## config.mk

```make
export PLATFORM = asap7
export DESIGN_NAME = toggle_gen
export DESIGN_NICKNAME = d
export VERILOG_FILES = /design/src/rtl/toggle_gen_pkg.sv /design/src/rtl/toggle_gen_chan.sv /design/src/rtl/toggle_gen.sv
export SDC_FILE = /design/constraint.sdc
export NUM_CORES = 1
export LEC_CHECK = 0
export ABC_AREA = 1
export BUFFER_PORTS_ARGS = -buffer_cell BUFx2_ASAP7_75t_R
export CAP_MARGIN = 10
export CORE_UTILIZATION = 50
export CORNER = TC
export CTS_BUF_LIST = BUFx4_ASAP7_75t_R BUFx8_ASAP7_75t_R
export DETAILED_ROUTE_END_ITERATION = 7
export PLACE_DENSITY = 0.69
export SLEW_MARGIN = 5
export SYNTH_ARGS = -nofsm -noshare
export SYNTH_HDL_FRONTEND = slang
export SYNTH_SLANG_ARGS = --single-unit
```

## constraint.sdc

```tcl
# times in ps, capacitances in fF
create_clock -name iClk -period 500 [get_ports iClk]
set_clock_uncertainty 5 [all_clocks]
set_input_delay 100 -clock iClk [delete_from_list [all_inputs] [get_ports iClk]]
set_output_delay 100 -clock iClk [all_outputs]
set_load 0.5 [all_outputs]
```

## src/rtl/toggle_gen_pkg.sv

```systemverilog
`default_nettype none
// ============================================================================
// Module      : toggle_gen_pkg
// Description : Shared encodings for the multi-channel toggle/pulse generator.
//               Per-channel mode values and FSM state values.
// Revision    : 1.0 - initial release
// ============================================================================
package toggle_gen_pkg;

    // Channel operating modes, as presented on the iMode bus
    typedef enum logic [1:0] {
        MODE_RAW     = 2'd0,
        MODE_FREE    = 2'd1,
        MODE_BURST   = 2'd2,
        MODE_ONESHOT = 2'd3
    } mode_t;

    // Per-channel FSM states
    typedef enum logic [0:0] {
        ST_IDLE = 1'b0,
        ST_RUN  = 1'b1
    } state_t;

endpackage : toggle_gen_pkg
`default_nettype wire

```

## src/rtl/toggle_gen_chan.sv

```systemverilog
`default_nettype none
// ============================================================================
// Module      : toggle_gen_chan
// Description : One toggle/pulse generator channel. Raw toggle, free-running
//               square wave, counted burst and one-shot pulse. Mode, phase
//               length and burst length are latched when the channel leaves
//               IDLE; input changes are ignored until it returns to IDLE.
// Ports       : iClk        - system clock
//               iRst_n      - synchronous active-low reset
//               iCE         - tick enable; all counting advances only on iCE
//               iEn         - channel enable; 0 forces IDLE with output low
//               iMode       - operating mode (see toggle_gen_pkg::mode_t)
//               iHalfPeriod - phase length in iCE ticks (0 treated as 1)
//               iBurstLen   - number of high phases in burst mode
//               iStart      - start strobe for burst / one-shot
//               oTSignal    - generated waveform (registered)
//               oBusy       - channel in RUN state (registered)
//               oDone       - one-cycle completion pulse (registered)
// Revision    : 1.0 - initial release
// ============================================================================
module toggle_gen_chan #(
    parameter int CNT_WIDTH   = 16,
    parameter int BURST_WIDTH = 8
) (
    input  logic                   iClk,
    input  logic                   iRst_n,
    input  logic                   iCE,
    input  logic                   iEn,
    input  logic [1:0]             iMode,
    input  logic [CNT_WIDTH-1:0]   iHalfPeriod,
    input  logic [BURST_WIDTH-1:0] iBurstLen,
    input  logic                   iStart,
    output logic                   oTSignal,
    output logic                   oBusy,
    output logic                   oDone
);
    import toggle_gen_pkg::*;

    localparam logic [CNT_WIDTH-1:0]   c_CNT_ONE   = CNT_WIDTH'(1);
    localparam logic [BURST_WIDTH-1:0] c_BURST_ONE = BURST_WIDTH'(1);

    state_t                 r_state;
    mode_t                  r_mode;
    logic [CNT_WIDTH-1:0]   r_heff;
    logic [BURST_WIDTH-1:0] r_blen;
    logic [CNT_WIDTH-1:0]   r_cnt;
    logic [BURST_WIDTH-1:0] r_pcnt;
    logic                   r_tsig;
    logic                   r_busy;
    logic                   r_done;

    mode_t                  w_mode_in;
    logic [CNT_WIDTH-1:0]   w_heff_in;
    logic                   w_phase_end;

    assign w_mode_in   = mode_t'(iMode);
    // A zero half-period would never terminate a phase, so clamp to one tick
    assign w_heff_in   = (iHalfPeriod == '0) ? c_CNT_ONE : iHalfPeriod;
    // r_heff is never zero, so the subtraction cannot underflow
    assign w_phase_end = iCE && (r_cnt == (r_heff - c_CNT_ONE));

    always_ff @(posedge iClk) begin
        if (!iRst_n) begin
            r_state <= ST_IDLE;
            r_mode  <= MODE_RAW;
            r_heff  <= c_CNT_ONE;
            r_blen  <= '0;
            r_cnt   <= '0;
            r_pcnt  <= '0;
            r_tsig  <= 1'b0;
            r_busy  <= 1'b0;
            r_done  <= 1'b0;
        end else begin
            r_done <= 1'b0;
            if (!iEn) begin
                // Disable aborts silently from any state
                r_state <= ST_IDLE;
                r_tsig  <= 1'b0;
                r_busy  <= 1'b0;
                r_cnt   <= '0;
                r_pcnt  <= '0;
            end else if (r_state == ST_IDLE) begin
                r_mode <= w_mode_in;
                r_heff <= w_heff_in;
                r_blen <= iBurstLen;
                r_cnt  <= '0;
                r_pcnt <= '0;
                case (w_mode_in)
                    MODE_RAW: begin
                        // Output is low in IDLE, so the first inversion is iCE
                        r_state <= ST_RUN;
                        r_busy  <= 1'b1;
                        r_tsig  <= iCE;
                    end
                    MODE_FREE: begin
                        r_state <= ST_RUN;
                        r_busy  <= 1'b1;
                        r_tsig  <= 1'b0;
                    end
                    MODE_BURST: begin
                        if (iStart) begin
                            if (iBurstLen == '0) begin
                                // Empty burst completes immediately
                                r_done <= 1'b1;
                            end else begin
                                r_state <= ST_RUN;
                                r_busy  <= 1'b1;
                                r_tsig  <= 1'b1;
                            end
                        end
                    end
                    MODE_ONESHOT: begin
                        if (iStart) begin
                            r_state <= ST_RUN;
                            r_busy  <= 1'b1;
                            r_tsig  <= 1'b1;
                        end
                    end
                    default: begin
                        r_state <= ST_IDLE;
                    end
                endcase
            end else begin
                // RUN: iStart is ignored here, so no retrigger is possible
                if (r_mode == MODE_RAW) begin
                    if (iCE) begin
                        r_tsig <= ~r_tsig;
                    end
                end else if (iCE) begin
                    if (w_phase_end) begin
                        r_cnt <= '0;
                        case (r_mode)
                            MODE_FREE: begin
                                r_tsig <= ~r_tsig;
                            end
                            MODE_BURST: begin
                                if (r_tsig) begin
                                    // High-to-low edge closes one pulse
                                    if ((r_pcnt + c_BURST_ONE) == r_blen) begin
                                        r_state <= ST_IDLE;
                                        r_busy  <= 1'b0;
                                        r_done  <= 1'b1;
                                        r_pcnt  <= '0;
                                    end else begin
                                        r_pcnt <= r_pcnt + c_BURST_ONE;
                                    end
                                    r_tsig <= 1'b0;
                                end else begin
                                    r_tsig <= 1'b1;
                                end
                            end
                            MODE_ONESHOT: begin
                                r_state <= ST_IDLE;
                                r_busy  <= 1'b0;
                                r_done  <= 1'b1;
                                r_tsig  <= 1'b0;
                            end
                            default: begin
                                r_tsig <= r_tsig;
                            end
                        endcase
                    end else begin
                        r_cnt <= r_cnt + c_CNT_ONE;
                    end
                end
            end
        end
    end

    assign oTSignal = r_tsig;
    assign oBusy    = r_busy;
    assign oDone    = r_done;

endmodule : toggle_gen_chan
`default_nettype wire

```

## src/rtl/toggle_gen.sv

```systemverilog
`default_nettype none
// ============================================================================
// Module      : toggle_gen
// Description : Multi-channel toggle/pulse generator. Each channel is an
//               independent toggle_gen_chan; only the iCE tick is shared.
//               Channel k occupies slice k of every packed bus.
// Ports       : iClk        - system clock
//               iRst_n      - synchronous active-low reset
//               iCE         - shared tick enable
//               iEn         - per-channel enable              [CHANNELS]
//               iMode       - per-channel mode                [2*CHANNELS]
//               iHalfPeriod - per-channel phase length        [CNT_WIDTH*CHANNELS]
//               iBurstLen   - per-channel burst length        [BURST_WIDTH*CHANNELS]
//               iStart      - per-channel start strobe        [CHANNELS]
//               oTSignal    - generated waveforms             [CHANNELS]
//               oBusy       - channel running                 [CHANNELS]
//               oDone       - completion pulses               [CHANNELS]
// Revision    : 1.0 - initial release
// ============================================================================
module toggle_gen #(
    parameter int CHANNELS    = 4,
    parameter int CNT_WIDTH   = 16,
    parameter int BURST_WIDTH = 8
) (
    input  logic                            iClk,
    input  logic                            iRst_n,
    input  logic                            iCE,
    input  logic [CHANNELS-1:0]             iEn,
    input  logic [2*CHANNELS-1:0]           iMode,
    input  logic [CNT_WIDTH*CHANNELS-1:0]   iHalfPeriod,
    input  logic [BURST_WIDTH*CHANNELS-1:0] iBurstLen,
    input  logic [CHANNELS-1:0]             iStart,
    output logic [CHANNELS-1:0]             oTSignal,
    output logic [CHANNELS-1:0]             oBusy,
    output logic [CHANNELS-1:0]             oDone
);
    import toggle_gen_pkg::*;

    generate
        for (genvar k = 0; k < CHANNELS; k++) begin : g_chan
            toggle_gen_chan #(
                .CNT_WIDTH   (CNT_WIDTH),
                .BURST_WIDTH (BURST_WIDTH)
            ) u_chan (
                .iClk        (iClk),
                .iRst_n      (iRst_n),
                .iCE         (iCE),
                .iEn         (iEn[k]),
                .iMode       (iMode[2*k +: 2]),
                .iHalfPeriod (iHalfPeriod[CNT_WIDTH*k +: CNT_WIDTH]),
                .iBurstLen   (iBurstLen[BURST_WIDTH*k +: BURST_WIDTH]),
                .iStart      (iStart[k]),
                .oTSignal    (oTSignal[k]),
                .oBusy       (oBusy[k]),
                .oDone       (oDone[k])
            );
        end
    endgenerate

endmodule : toggle_gen
`default_nettype wire

```

Yosys cells after proc, flatten, opt, wreduce, memory -nomap -nowiden
Index checks and enable logic that the tools add are counted.
- input port bits: 115
- logic and storage cells: 360
- register bits: 216
- output and inout port bits: 12
- multiplexer cells: 172
- reductions and logical operators: 52
- bitwise logic cells: 12
- equal/unequal tests: 76
- add/subtract/negate cells: 12
- operators by type and width (operator ; count):
    2-to-1 mux 1 bit ; 132
    2-to-1 mux 16 bit ; 8
    adder 16 x 1 -> 16 bit, second input constant ; 4
    equality test 16 bit ; 4
    logical NOT 16 bit ; 4
    subtractor 16 x 1 -> 16 bit, second input constant ; 4
    != test 3 bit, second input constant ; 16
    != test 3 x 2 -> 1 bit, second input constant ; 12
    one-hot mux 1 bit (3 select lines) ; 12
    AND reduction 9 bit ; 4
    adder 8 x 1 -> 8 bit, second input constant ; 4
    equality test 2 bit, second input constant ; 16
    equality test 8 bit ; 4
    logical NOT 8 bit ; 4
    2-to-1 mux 8 bit ; 4
    != test 2 bit, second input constant ; 12
    one-hot mux 1 bit (2 select lines) ; 12
    AND reduction 2 bit ; 12
    AND reduction 6 bit ; 4
    != test 5 bit, second input constant ; 4
    AND reduction 5 bit ; 4
    equality test 2 x 1 -> 1 bit, second input constant ; 8
    logical NOT 2 bit ; 8
    one-hot mux 1 bit (4 select lines) ; 4
    other kinds (4) ; 24

Longest topological paths before layout
Gate-level depths: netlist of run 1.
- word-level depth: 9
- gate-level depth with buffers: 16
- mapped depth without buffers: 15

Cells and area by module
A second synthesis of run 1 with hierarchy kept.
- cells, all modules: 1948
- area, all modules: 239.958 µm²
- by module, submodules not included (module ; instances ; area each (µm²) ; cells each ; seq. area each (µm²)):
    toggle_gen_chan (g_chan[3].u_chan) ; 1 ; 63.073 ; 516 ; 15.746
    toggle_gen_chan (g_chan[2].u_chan) ; 1 ; 60.405 ; 502 ; 15.746
    toggle_gen_chan (g_chan[0].u_chan) ; 1 ; 59.953 ; 479 ; 15.746
    toggle_gen_chan (g_chan[1].u_chan) ; 1 ; 56.527 ; 451 ; 15.746

Worst setup path after synthesis of run 1
Ideal clock, no wire load.
- path kind: input port to flip-flop
- from: input iCE
- to: register g_chan[3].u_chan.r_cnt[15]
- library setup time: 20.2 ps
- slack: 71.9 ps
- required time: 474.8 ps
- buffers on the path: 1
- arrival time: 402.9 ps
- stages on the path: 12
- path through: BUFx3 -> OA21x2 -> NAND2x2 -> NOR2x1 -> NAND3x1 -> NOR3x1 -> NAND3x1 -> NOR2x1 -> NAND3x1 -> NOR2x1 -> AND2x2 -> NOR2x1
- cells in the longest elaborated chain, start to end: 2
- elaborated cells between the ends (all ways): 3
- classes of those cells: mux (1); reduce/logical (2)
- ends and longest elaborated chain (what ; RTL line ; RTL):
    from (decl) ; toggle_gen.sv:27 ; input logic iCE,
    logical AND 1 bit ; toggle_gen_chan.sv:60 ; assign w_phase_end = iCE && (r_cnt == (r_heff - c_CNT_ONE));
    2-to-1 mux 16 bit ; toggle_gen_chan.sv:130 ; if (w_phase_end) begin
    to (signal assigned) ; toggle_gen_chan.sv:163 ; r_cnt <= r_cnt + c_CNT_ONE;
    to (decl) ; toggle_gen_chan.sv:46 ; logic [CNT_WIDTH-1:0] r_cnt;
Parallel ways exist; a longest one is shown, timed or not.
A chain may end at the register's enable or synchronous reset.

Worst setup path after layout of run 1
- from: register g_chan[2].u_chan.r_heff[1]
- to: register g_chan[2].u_chan.r_cnt[2]
- cells in the longest elaborated chain, start to end: 4
- ends and longest elaborated chain (what ; RTL line ; RTL):
    from (decl) ; toggle_gen_chan.sv:44 ; logic [CNT_WIDTH-1:0] r_heff;
    from (signal assigned) ; toggle_gen_chan.sv:66 ; r_heff <= c_CNT_ONE;
    from (signal assigned) ; toggle_gen_chan.sv:84 ; r_heff <= w_heff_in;
    subtractor 16 x 1 -> 16 bit ; toggle_gen_chan.sv:60 ;
    equality test 16 bit ; toggle_gen_chan.sv:60 ;
    logical AND 1 bit ; toggle_gen_chan.sv:60 ;
    2-to-1 mux 16 bit ; toggle_gen_chan.sv:130 ;
    to (signal assigned) ; toggle_gen_chan.sv:163 ;
    to (decl) ; toggle_gen_chan.sv:46 ;
No other way between the ends.

==> results by group, run 1 <==
Run status
  – Status: complete, no violations

Clock tree
  – TritonCTS buffer count: 28
  – H-tree depth: 1
  – Clk buf depth: 3
  – CTS tree: built
  – Worst skew pair latency: 87 ps
  – CTS root buf: BUFx8
  – Post_cts resized: 0
  – Post-CTS setup buffer count: 0
  – Clk pin slew, worst setup/hold paths: 17 ps
  – Clock sink total: 216
  – CTS Hold Bufs: 0

Timing
  – Final setup viols: 0
  – RSZ-0062 raised after global routing: false
  – Max Fclk: 2207 MHz
  – Final TNS setup: 0 ps
  – Max-slew violations: 0
  – Fin crit period: 453.0 ps
  – Slew HR: 0.5148
  – Slew @ Worst Pin: 155.3 ps
  – Fin. Hold Viols: 0
  – Setup WS post-layout: 46.96 ps
  – Final worst path period share: 0.9061

Routing
  – Vias per cell: 6.999
  – Via Count: 15,340
  – DRC: 0
  – Routed len/inst: 1.982 um
  – ANT nets after route: 0
  – Pre-antenna DRT Iters: 4
  – WL M2: 1.763 mm
  – M3 WL: 2.168 mm
  – M4 Wirelength: 272 um
  – Drt initial violations: 265
  – Total Wirelength: 4.345 mm

Placed design
  – DP HPWL: 3.481 mm
  – Inst Count DP: 2,144
  – Routability congestion estimate: 0.5664
  – PortBufs: 126
  – Dpl ws: 47.42 ps

Setup path
  – CP Capture Type: flip-flop
  – Worst Path Buf+Inv: 1
  – Crit-path max FO: 10
  – Reg-to-reg startpoint: g_chan[2].u_chan.r_heff[1]
  – CP startpoint kind: flip-flop
  – CP max stage cell: DFFHQNx1
  – Arr. time, crit path: 519 ps
  – CP max stage delay: 86 ps
  – Cells along the critical path: AND3x1, NAND2x2, XOR2x2, XOR2x2, NAND2x1, NOR2x1, NAND2x1, NOR3x1, AO21x1, INVx5, AND3x4
  – Kind of critical path: flip-flop to flip-flop
  – Worst path top cell family by delay: simple AND/OR/NAND/NOR gates
  – CP Data Required Time: 566 ps
  – Crit path from: g_chan[2].u_chan.r_heff[1]

Synthesis
  – Seq cells post-synth: 216
  – Ys Warns: 1
  – Post-synth cell types: 41
  – Ranking of synthesized cells by area: DFFHQNx1 (26%), XOR2x2 (9.7%), NAND2x1 (7.8%), NOR2x1 (6.7%), OA21x2 (6.5%)
  – Primary FF master, synth: DFFHQNx1
  – Syn Nets: 2,029
  – Post-synth top area cell: DFFHQNx1
  – Mapped Cells: 1,914
  – Yosys top cell area share: 0.2648
  – Mapped Area: 237.8 sq um
  – Ys async rst share: 0
  – Post-synthesis sequential area ratio: 0.2648
  – Avg Inst Size Synth: 0.1243 sq um

Pwr
  – PD cells: 5272 nW/um^2
  – Pwr Total: 1340 uW
  – Sw Ratio: 0.2882
  – Net Switching: 386.3 uW
  – Pleak: 0.2122 uW
  – Clk pwr share: 0.347
  – Internal Power: 953.8 uW
  – Peak supply drop: 4.159 mV
  – Comb pwr share: 0.232
  – Flop pwr share: 0.421

Job
  – Max_cap viols: 0

Layout
  – Area grow syn2layout: 6.897%
  – Fin cells: 2,192
  – Nets: 2,129
  – Share of cells above drive strength 1: 0.3346
  – Ant diodes: 0

GRT
  – First-pass GRT wire length: 7.054 mm
  – Vias in the first global route: 14,760
  – Remaining global-route overflow: 0
  – Total GRT Usage: 0.09310
  – Pin count of the biggest net entering global routing: 45

Die
  – Die Width: 23.81 um
  – Die height: 23.81 um
  – Core Rows: 80
  – Die area: 566.9 sq um
  – Core footprint: 470.1 sq um
  – # IOs: 127
  – Starting Density: 0.5060

Min path
  – Min-Delay Path Class: input port to flip-flop
  – Hold Path Origin: iHalfPeriod[30]
==> cell usage in the layout (no fill, tap or decap), types with 9 or more instances in the layout <==
cell | synthesis | layout
AND2x2 | 51 | 51
BUFx4 | 0 | 9
NAND3x1 | 85 | 85
BUFx2 | 59 | 125
OR5x1 | 9 | 9
INVx1 | 273 | 273
NAND2x1 | 213 | 213
BUFx8 | 0 | 36
AOI21x1 | 84 | 84
AOI211x1 | 9 | 9
OAI21x1 | 95 | 95
OR4x1 | 19 | 19
AND3x1 | 37 | 37
AND3x4 | 14 | 14
OR3x1 | 30 | 30
NAND2x2 | 14 | 14
NOR2x1 | 183 | 183
BUFx3 | 5 | 17
OA211x2 | 32 | 32
DFFHQNx1 | 216 | 216
XOR2x2 | 144 | 144
NOR2x2 | 32 | 32
AO21x1 | 41 | 41
NOR3x1 | 38 | 38
XNOR2x2 | 28 | 28
OA21x2 | 151 | 151
==> power by group through the flow <==
stage	combinational, uW	sequential [uW]	clock [uW]
2_1_floorplan	277	572	0
6_report	311	565	465
5_1_grt	327	566	492
4_1_cts	312	565	471
3_5_place_dp	311	580	0
3_3_place_gp	310	580	0
==> worst register-to-register path, stage by stage, from the launching register on <==
cell and delay, ps:
DFFHQNx1 86, AND3x1 67, NAND2x2 28, XOR2x2 41, XOR2x2 29, NAND2x1 15
NOR2x1 13, NAND2x1 16, NOR3x1 27, AO21x1 56, INVx5 27, AND3x4 31
==> final cells by class <==
type,count,area (sq um)
timing repair buffer,143,10.75
multi-input combinational,1346,156.0
sequential,216,62.99
inverter,279,12.38
tap,160,4.666
clock inverter,3,0.2041
clock buffer,45,7.217
fill,2433,215.8
==> registers in the layout, indices dropped and copies added (netlist names) <==
| register | cells |
|---|---|
| g_chan.u_chan.r_state | 4 |
| g_chan.u_chan.oDone | 4 |
| g_chan.u_chan.oTSignal | 4 |
| g_chan.u_chan.oBusy | 4 |
| g_chan.u_chan.r_blen | 32 |
| g_chan.u_chan.r_pcnt | 32 |
| g_chan.u_chan.r_heff | 64 |
| g_chan.u_chan.r_cnt | 64 |
| g_chan.u_chan.r_mode | 8 |
==> metrics by stage <==
| step | instance area, sq um | hold WS (ps) | util |
|---|---|---|---|
| floorplan | 237.8 | 49.60 | - |
| global placement | 246.8 | 51.10 | 0.5251 |
| detailed placement | 246.8 | 51.33 | 0.5251 |
| CTS | 254.2 | 26.74 | 0.5409 |
| global route | 254.2 | 25.08 | 0.5409 |
| finish | 254.2 | 32.20 | 0.5409 |
==> Yosys cell counts (37+ instances only) <==
cell type,n
BUFx2,59
NAND3x1,85
OA21x2,151
DFFHQNx1,216
AO21x1,41
AND3x1,37
NOR3x1,38
AND2x2,51
NOR2x1,183
AOI21x1,84
NAND2x1,213
OAI21x1,95
INVx1,273
XOR2x2,144
==> worst paths after layout <==
path                                               endpoint  slack, ps  depth (start not counted)
worst min-delay path            g_chan[1].u_chan.r_heff[14]         32                          2
worst max register to register    g_chan[2].u_chan.r_cnt[2]         47                         11
worst max-delay path              g_chan[2].u_chan.r_cnt[2]         47                         11
worst min register to register   g_chan[0].u_chan.r_blen[2]         51                          1
==> per-layer routing <==
layer  GRT usage  share of wire
M2        0.2162           0.41
M5       0.01803          0.032
M4       0.01987          0.063
M7             0              0
M3        0.1968           0.50
M6             0              0
==> logic make-up after synthesis <==
kind of cell / Yosys count / share of synthesized area
AO/OA/AOI/OAI: 417 / 0.1929
XOR/XNOR: 177 / 0.1197
buffers and inverters: 352 / 0.07908
flip-flops: 216 / 0.2648
AND/OR/NAND/NOR: 752 / 0.3435
Power figures use the tool's default switching activity.
==> run 2: changes to the inputs <==
--- a/config.mk
+++ b/config.mk
@@ -5,13 +5,13 @@
 export SDC_FILE = /design/constraint.sdc
 export NUM_CORES = 1
 export LEC_CHECK = 0
-export ABC_AREA = 1
 export BUFFER_PORTS_ARGS = -buffer_cell BUFx2_ASAP7_75t_R
 export CAP_MARGIN = 10
 export CORE_UTILIZATION = 50
 export CORNER = TC
 export CTS_BUF_LIST = BUFx4_ASAP7_75t_R BUFx8_ASAP7_75t_R
 export DETAILED_ROUTE_END_ITERATION = 7
+export MAX_ROUTING_LAYER = M5
 export PLACE_DENSITY = 0.69
 export SLEW_MARGIN = 5
 export SYNTH_ARGS = -nofsm -noshare
==> run 2 against run 1 <==
Effect of this change: via count fell by 11%; final area fell by 18%; synthesized cell count fell by 21%; flip-flop and latch count did not move; area after synthesis fell by 18%; critical path depth fell by 4; global-route usage rose by 2.8 points; routed wire length fell by 14%; first-iteration DRC count rose by 4.5%; sequential share of layout area rose by 5.3 points; core utilization rose by 0.58 points; highest routed layer unchanged.
==> results by group, run 2 <==
Synthesis
  – Post-synth top area cell: DFFHQNx1
  – Ys Warns: 1
  – Mapped Area: 195.7 sq um
  – Ranking of synthesized cells by area: DFFHQNx1 (32%), NAND2x1 (8.0%), OA211x2 (6.9%), XNOR2x2 (6.6%), XOR2x2 (4.3%)
  – Syn Nets: 1,618
  – Primary FF master, synth: DFFHQNx1
  – Post-synth cell types: 42
  – Post-synthesis sequential area ratio: 0.3219
  – Ys async rst share: 0
  – Yosys top cell area share: 0.3219
  – Avg Inst Size Synth: 0.1302 sq um
  – Mapped Cells: 1,503
  – Synth top cells by count: DFFHQNx1 (216), NAND2x1 (180), INVx1 (116), OA211x2 (116), AND3x1 (97)
  – Seq cells post-synth: 216
  – Cell with the most instances after synthesis: DFFHQNx1

Pwr
  – Flop pwr share: 0.473
  – Net Switching: 311.9 uW
  – Comb pwr share: 0.177
  – PD cells: 5751 nW/um^2
  – Peak supply drop: 1.761 mV
  – Pleak: 0.1748 uW
  – Clk pwr share: 0.350
  – Sw Ratio: 0.2589
  – Internal Power: 892.6 uW

Routing
  – Total Wirelength: 3.747 mm
  – Drt initial violations: 277
  – Routed len/inst: 2.158 um
  – DRC: 0
  – Via Count: 13,630
  – ANT nets after route: 0
  – Vias per cell: 7.851
  – Pre-antenna DRT Iters: 4

Clock tree
  – Worst skew pair latency: 100 ps
  – Clk buf depth: 3
  – CTS root buf: BUFx4
  – CTS tree: built
  – TritonCTS buffer count: 27
  – H-tree depth: 1
  – Clk pin slew, worst setup/hold paths: 15 ps
  – Clock sink total: 216
  – Post-CTS setup buffer count: 0
  – Post_cts resized: 0
  – CTS Hold Bufs: 0

Setup path
  – Crit path from: g_chan[1].u_chan.r_heff[0]
  – CP Data Required Time: 583 ps
  – CP Capture Type: flip-flop
  – Crit-path max FO: 16
  – Reg-to-reg startpoint: g_chan[1].u_chan.r_heff[0]
  – Kind of critical path: flip-flop to flip-flop
  – CP startpoint kind: flip-flop
  – Arr. time, crit path: 528 ps

Timing
  – Final worst path period share: 0.8903
  – Max-slew violations: 0
  – RSZ-0062 raised after global routing: false
  – Max Fclk: 2246 MHz
  – Final TNS setup: 0 ps
  – Fin. Hold Viols: 0
  – Slew HR: 0.4255
  – Slew @ Worst Pin: 183.8 ps
  – Hold Slack: 23.52 ps
  – Final setup viols: 0
  – Fin crit period: 445.2 ps

Layout
  – Ant diodes: 0
  – Top flop regs: g_chan.u_chan.r_cnt x64, g_chan.u_chan.r_heff x64
  – Fin area: 209.5 sq um
  – Area grow syn2layout: 7.049%
  – Share of cells above drive strength 1: 0.3612
  – Nets: 1,690
  – Most frequent cells in the layout: DFFHQNx1 (216), NAND2x1 (180), BUFx2 (126)
  – Leading cell type in the layout, fill and taps excluded: DFFHQNx1

Run status
  – Status: complete, no violations

GRT
  – Total GRT Usage: 0.1209
  – First-pass GRT wire length: 6.052 mm
  – Remaining global-route overflow: 0
  – Pin count of the biggest net entering global routing: 44
  – Vias in the first global route: 12,530

Placed design
  – Post-placement cell area: 202.9 sq um
  – DP HPWL: 2.802 mm
  – PortBufs: 126
  – Routability congestion estimate: 0.6216

Die
  – Core footprint: 383.2 sq um
  – Starting Density: 0.5107
  – Core Rows: 72
  – Die height: 21.78 um
  – # IOs: 127
  – Die area: 474.4 sq um
  – Die Width: 21.78 um

Min path
  – Min-Delay Path Class: input port to flip-flop
  – Hold Path Origin: iEn[3]

Job
  – Max_cap viols: 0
## run 2: cell type report
type | count | area, sq um
clock inverter | 1 | 0.07290
sequential | 216 | 62.99
tap | 144 | 4.199
clock buffer | 45 | 6.488
timing repair buffer | 140 | 10.53
fill | 1974 | 173.7
inverter | 117 | 5.132
multi-input combinational | 1073 | 120.1
## run 2: layer usage
metal | vias to the layer above | GRT usage | wire [um]
M7 | - | - | 0
M6 | 0 | - | 0
M5 | 0 | 0.01873 | 113
M4 | 111 | 0.02023 | 246
M3 | 578 | 0.1814 | 1764
M2 | 7403 | 0.2318 | 1623
M1 | 5537 | - | -
## run 2: final timing paths
check                                                   to  slack (ps)  depth (start not counted)
worst max-delay path            g_chan[1].u_chan.r_pcnt[2]          55                          7
worst min-delay path              g_chan[3].u_chan.r_state          24                          2
worst max register to register  g_chan[1].u_chan.r_pcnt[2]          55                          7
worst min register to register   g_chan[2].u_chan.r_cnt[8]          63                          2
## run 2: logic make-up after synthesis
group	share of synthesized area
AOI/OAI and AO/OA	0.1863
adders and majority gates	0.001341
xor gates and xnor gates	0.1098
buffers and inverters	0.06453
and+or+nand+nor	0.3161
DFF	0.3219
## run 2: stage by stage
stage / std cells / setup WS, ps / power, uW / utilization
finish: 1736 / 54.83 / 1205 / 0.5467
global route: 1736 / 41.86 / 1241 / 0.5467
CTS: 1736 / 57.00 / 1212 / 0.5467
detailed placement: 1690 / 39.45 / 797.3 / 0.5295
global placement: 1690 / 42.92 / 795.4 / 0.5295
floorplan: 1503 / 59.94 / 762.6 / -
## run 2: power by group through the flow
stage                     clock, uW  sequential [uW]  combinational (uW)
final                           422              570                 213
after detailed placement          0              585                 212
after global routing            446              571                 223
after global placement            0              585                 210
after CTS                       429              570                 213
after floorplan                   0              575                 187
## run 2: critical path: stages, from the launching register on
cell	delay, ps
DFFHQNx1	76
AND4x1	84
AND4x1	47
XNOR2x2	28
AND5x1	46
AND5x2	71
AND5x1	49
OA21x2	22
==> run 3: changes to the inputs <==
--- a/config.mk
+++ b/config.mk
@@ -12,7 +12,7 @@
 export CTS_BUF_LIST = BUFx4_ASAP7_75t_R BUFx8_ASAP7_75t_R
 export DETAILED_ROUTE_END_ITERATION = 7
 export MAX_ROUTING_LAYER = M5
-export PLACE_DENSITY = 0.69
+export PLACE_DENSITY = 0.7
 export SLEW_MARGIN = 5
 export SYNTH_ARGS = -nofsm -noshare
 export SYNTH_HDL_FRONTEND = slang
==> run 3 against run 2 <==
Effect of this change: via count shrank 0.31%; global-route usage fell by 0.16 points; flip-flop and latch count is the same; critical endpoint is now g_chan[0].u_chan.r_pcnt[7]; hold slack lost 1.6 ps; fmax down 0.61%; final area hardly changed.
==> results by group, run 3 (synthesis results as in run 2) <==
Die
  – Die area: 474.4 sq um
  – Core footprint: 383.2 sq um
  – Core Rows: 72
  – Starting Density: 0.5107
  – Die Width: 21.78 um
  – Die height: 21.78 um
  – # IOs: 127

Routing
  – Routed len/inst: 2.136 um
  – ANT nets after route: 0
  – Via Count: 13,590
  – DRC: 0
  – Total Wirelength: 3.699 mm
  – Vias per cell: 7.845
  – Drt initial violations: 348
  – Pre-antenna DRT Iters: 4

Timing
  – Fin crit period: 447.9 ps
  – Max Fclk: 2233 MHz
  – Final worst path period share: 0.8958
  – Slew HR: 0.4381
  – Final setup viols: 0
  – Slew @ Worst Pin: 179.8 ps
  – Max-slew violations: 0
  – Final TNS setup: 0 ps
  – Setup WS post-layout: 52.10 ps
  – Fin. Hold Viols: 0
  – RSZ-0062 raised after global routing: false

Clock tree
  – CTS tree: built
  – Clk pin slew, worst setup/hold paths: 16 ps
  – Clock sink total: 216
  – Post-CTS setup buffer count: 0
  – CTS Hold Bufs: 0
  – Worst skew pair latency: 102 ps
  – H-tree depth: 1
  – Clk buf depth: 3
  – Post_cts resized: 0
  – CTS root buf: BUFx4
  – TritonCTS buffer count: 28

Pwr
  – PD cells: 5772 nW/um^2
  – Pwr Total: 1209 uW
  – Pleak: 0.1747 uW
  – Peak supply drop: 2.017 mV

Min path
  – Hold endpoint: g_chan[3].u_chan.r_state
  – Min-Delay Path Class: input port to flip-flop
  – Min-Delay Path Depth: 2
  – Hold Path Origin: iEn[3]

Placed design
  – Routability congestion estimate: 0.6125
  – Dpl ws: 41.30 ps
  – PortBufs: 126
  – DP HPWL: 2.764 mm

Setup path
  – CP Data Required Time: 583 ps
  – Arr. time, crit path: 531 ps
  – Reg-to-reg endpoint: g_chan[0].u_chan.r_pcnt[7]
  – Crit-path max FO: 11
  – R2r setup slk: 52 ps
  – Kind of critical path: flip-flop to flip-flop
  – CP Capture Type: flip-flop
  – Reg-to-reg startpoint: g_chan[0].u_chan.r_heff[1]
  – Worst r2r path cells: 7
  – CP startpoint kind: flip-flop

Layout
  – Ant diodes: 0
  – Top flop regs: g_chan.u_chan.r_cnt x64, g_chan.u_chan.r_heff x64
  – Leading cell type in the layout, fill and taps excluded: DFFHQNx1
  – Nets: 1,690
  – Area grow syn2layout: 7.027%
  – Share of cells above drive strength 1: 0.3596
  – Most frequent cells in the layout: DFFHQNx1 (216), NAND2x1 (180), BUFx2 (126)

Job
  – Max_cap viols: 0

GRT
  – First-pass GRT wire length: 6.008 mm
  – Pin count of the biggest net entering global routing: 52
  – Vias in the first global route: 12,520
  – Total GRT Usage: 0.1193
  – Remaining global-route overflow: 0

Run status
  – Status: complete, no violations
==> run 3: cell count changes in the layout (fill, tap and decap cells not counted), sizes merged <==
| cell | previous run | this run |
|---|---|---|
| BUF | 185 | 181 |
==> run 3: routing by layer <==
metal	GRT usage	wire length, um	part of all wire
M5	0.01721	104	0.028
M7	-	0	0
M4	0.01828	265	0.072
M3	0.1807	1743	0.47
M2	0.2294	1586	0.43
M6	-	0	0
==> run 3: worst max-delay path, cell delays in order (launching register included) <==
cell	delay [ps]
DFFHQNx1	72
AND4x1	70
AND4x1	45
XNOR2x2	38
OR5x1	53
OR4x1	72
NOR2x1	39
AO32x1	34
==> run 3: through the flow <==
| stage | util | cells | area, sq um | hold WS (ps) |
|---|---|---|---|---|
| global placement | 0.5293 | 1689 | 202.8 | 61.36 |
| global route | 0.5465 | 1732 | 209.4 | 13.85 |
| CTS | 0.5465 | 1732 | 209.4 | 16.36 |
| finish | 0.5465 | 1732 | 209.4 | 21.91 |
| floorplan | - | 1503 | 195.7 | 58.27 |
| detailed placement | 0.5293 | 1689 | 202.8 | 61.21 |
==> run 3: area by class of cell <==
class                      count  area [sq um]
fill                        1971         173.8
tap                          144         4.199
clock buffer                  42         6.546
multi-input combinational   1073         120.1
clock inverter                 1       0.05832
sequential                   216         62.99
timing repair buffer         139         10.44
inverter                     117         5.132
==> run 3: how the worst max path moves through the flow <==
stage                                    start                    endpoint  slack [ps]  cells after the start
floorplan                                  iCE  g_chan[2].u_chan.r_cnt[15]          60                      9
global placement                           iCE  g_chan[3].u_chan.r_cnt[15]          46                      8
detailed placement                         iCE  g_chan[3].u_chan.r_cnt[15]          41                      8
CTS                 g_chan[1].u_chan.r_heff[0]  g_chan[1].u_chan.r_pcnt[6]          58                      7
global route        g_chan[0].u_chan.r_heff[1]  g_chan[0].u_chan.r_pcnt[7]          39                      8
finish              g_chan[0].u_chan.r_heff[1]  g_chan[0].u_chan.r_pcnt[7]          52                      7
==> run 3: power breakdown <==
part | leakage (uW) | internal [uW] | switching [uW]
Combinational | 0.118 | 113 | 99.5
Clock | 0.00877 | 247 | 180
Sequential | 0.0481 | 538 | 31.3
Total | 0.175 | 898 | 310
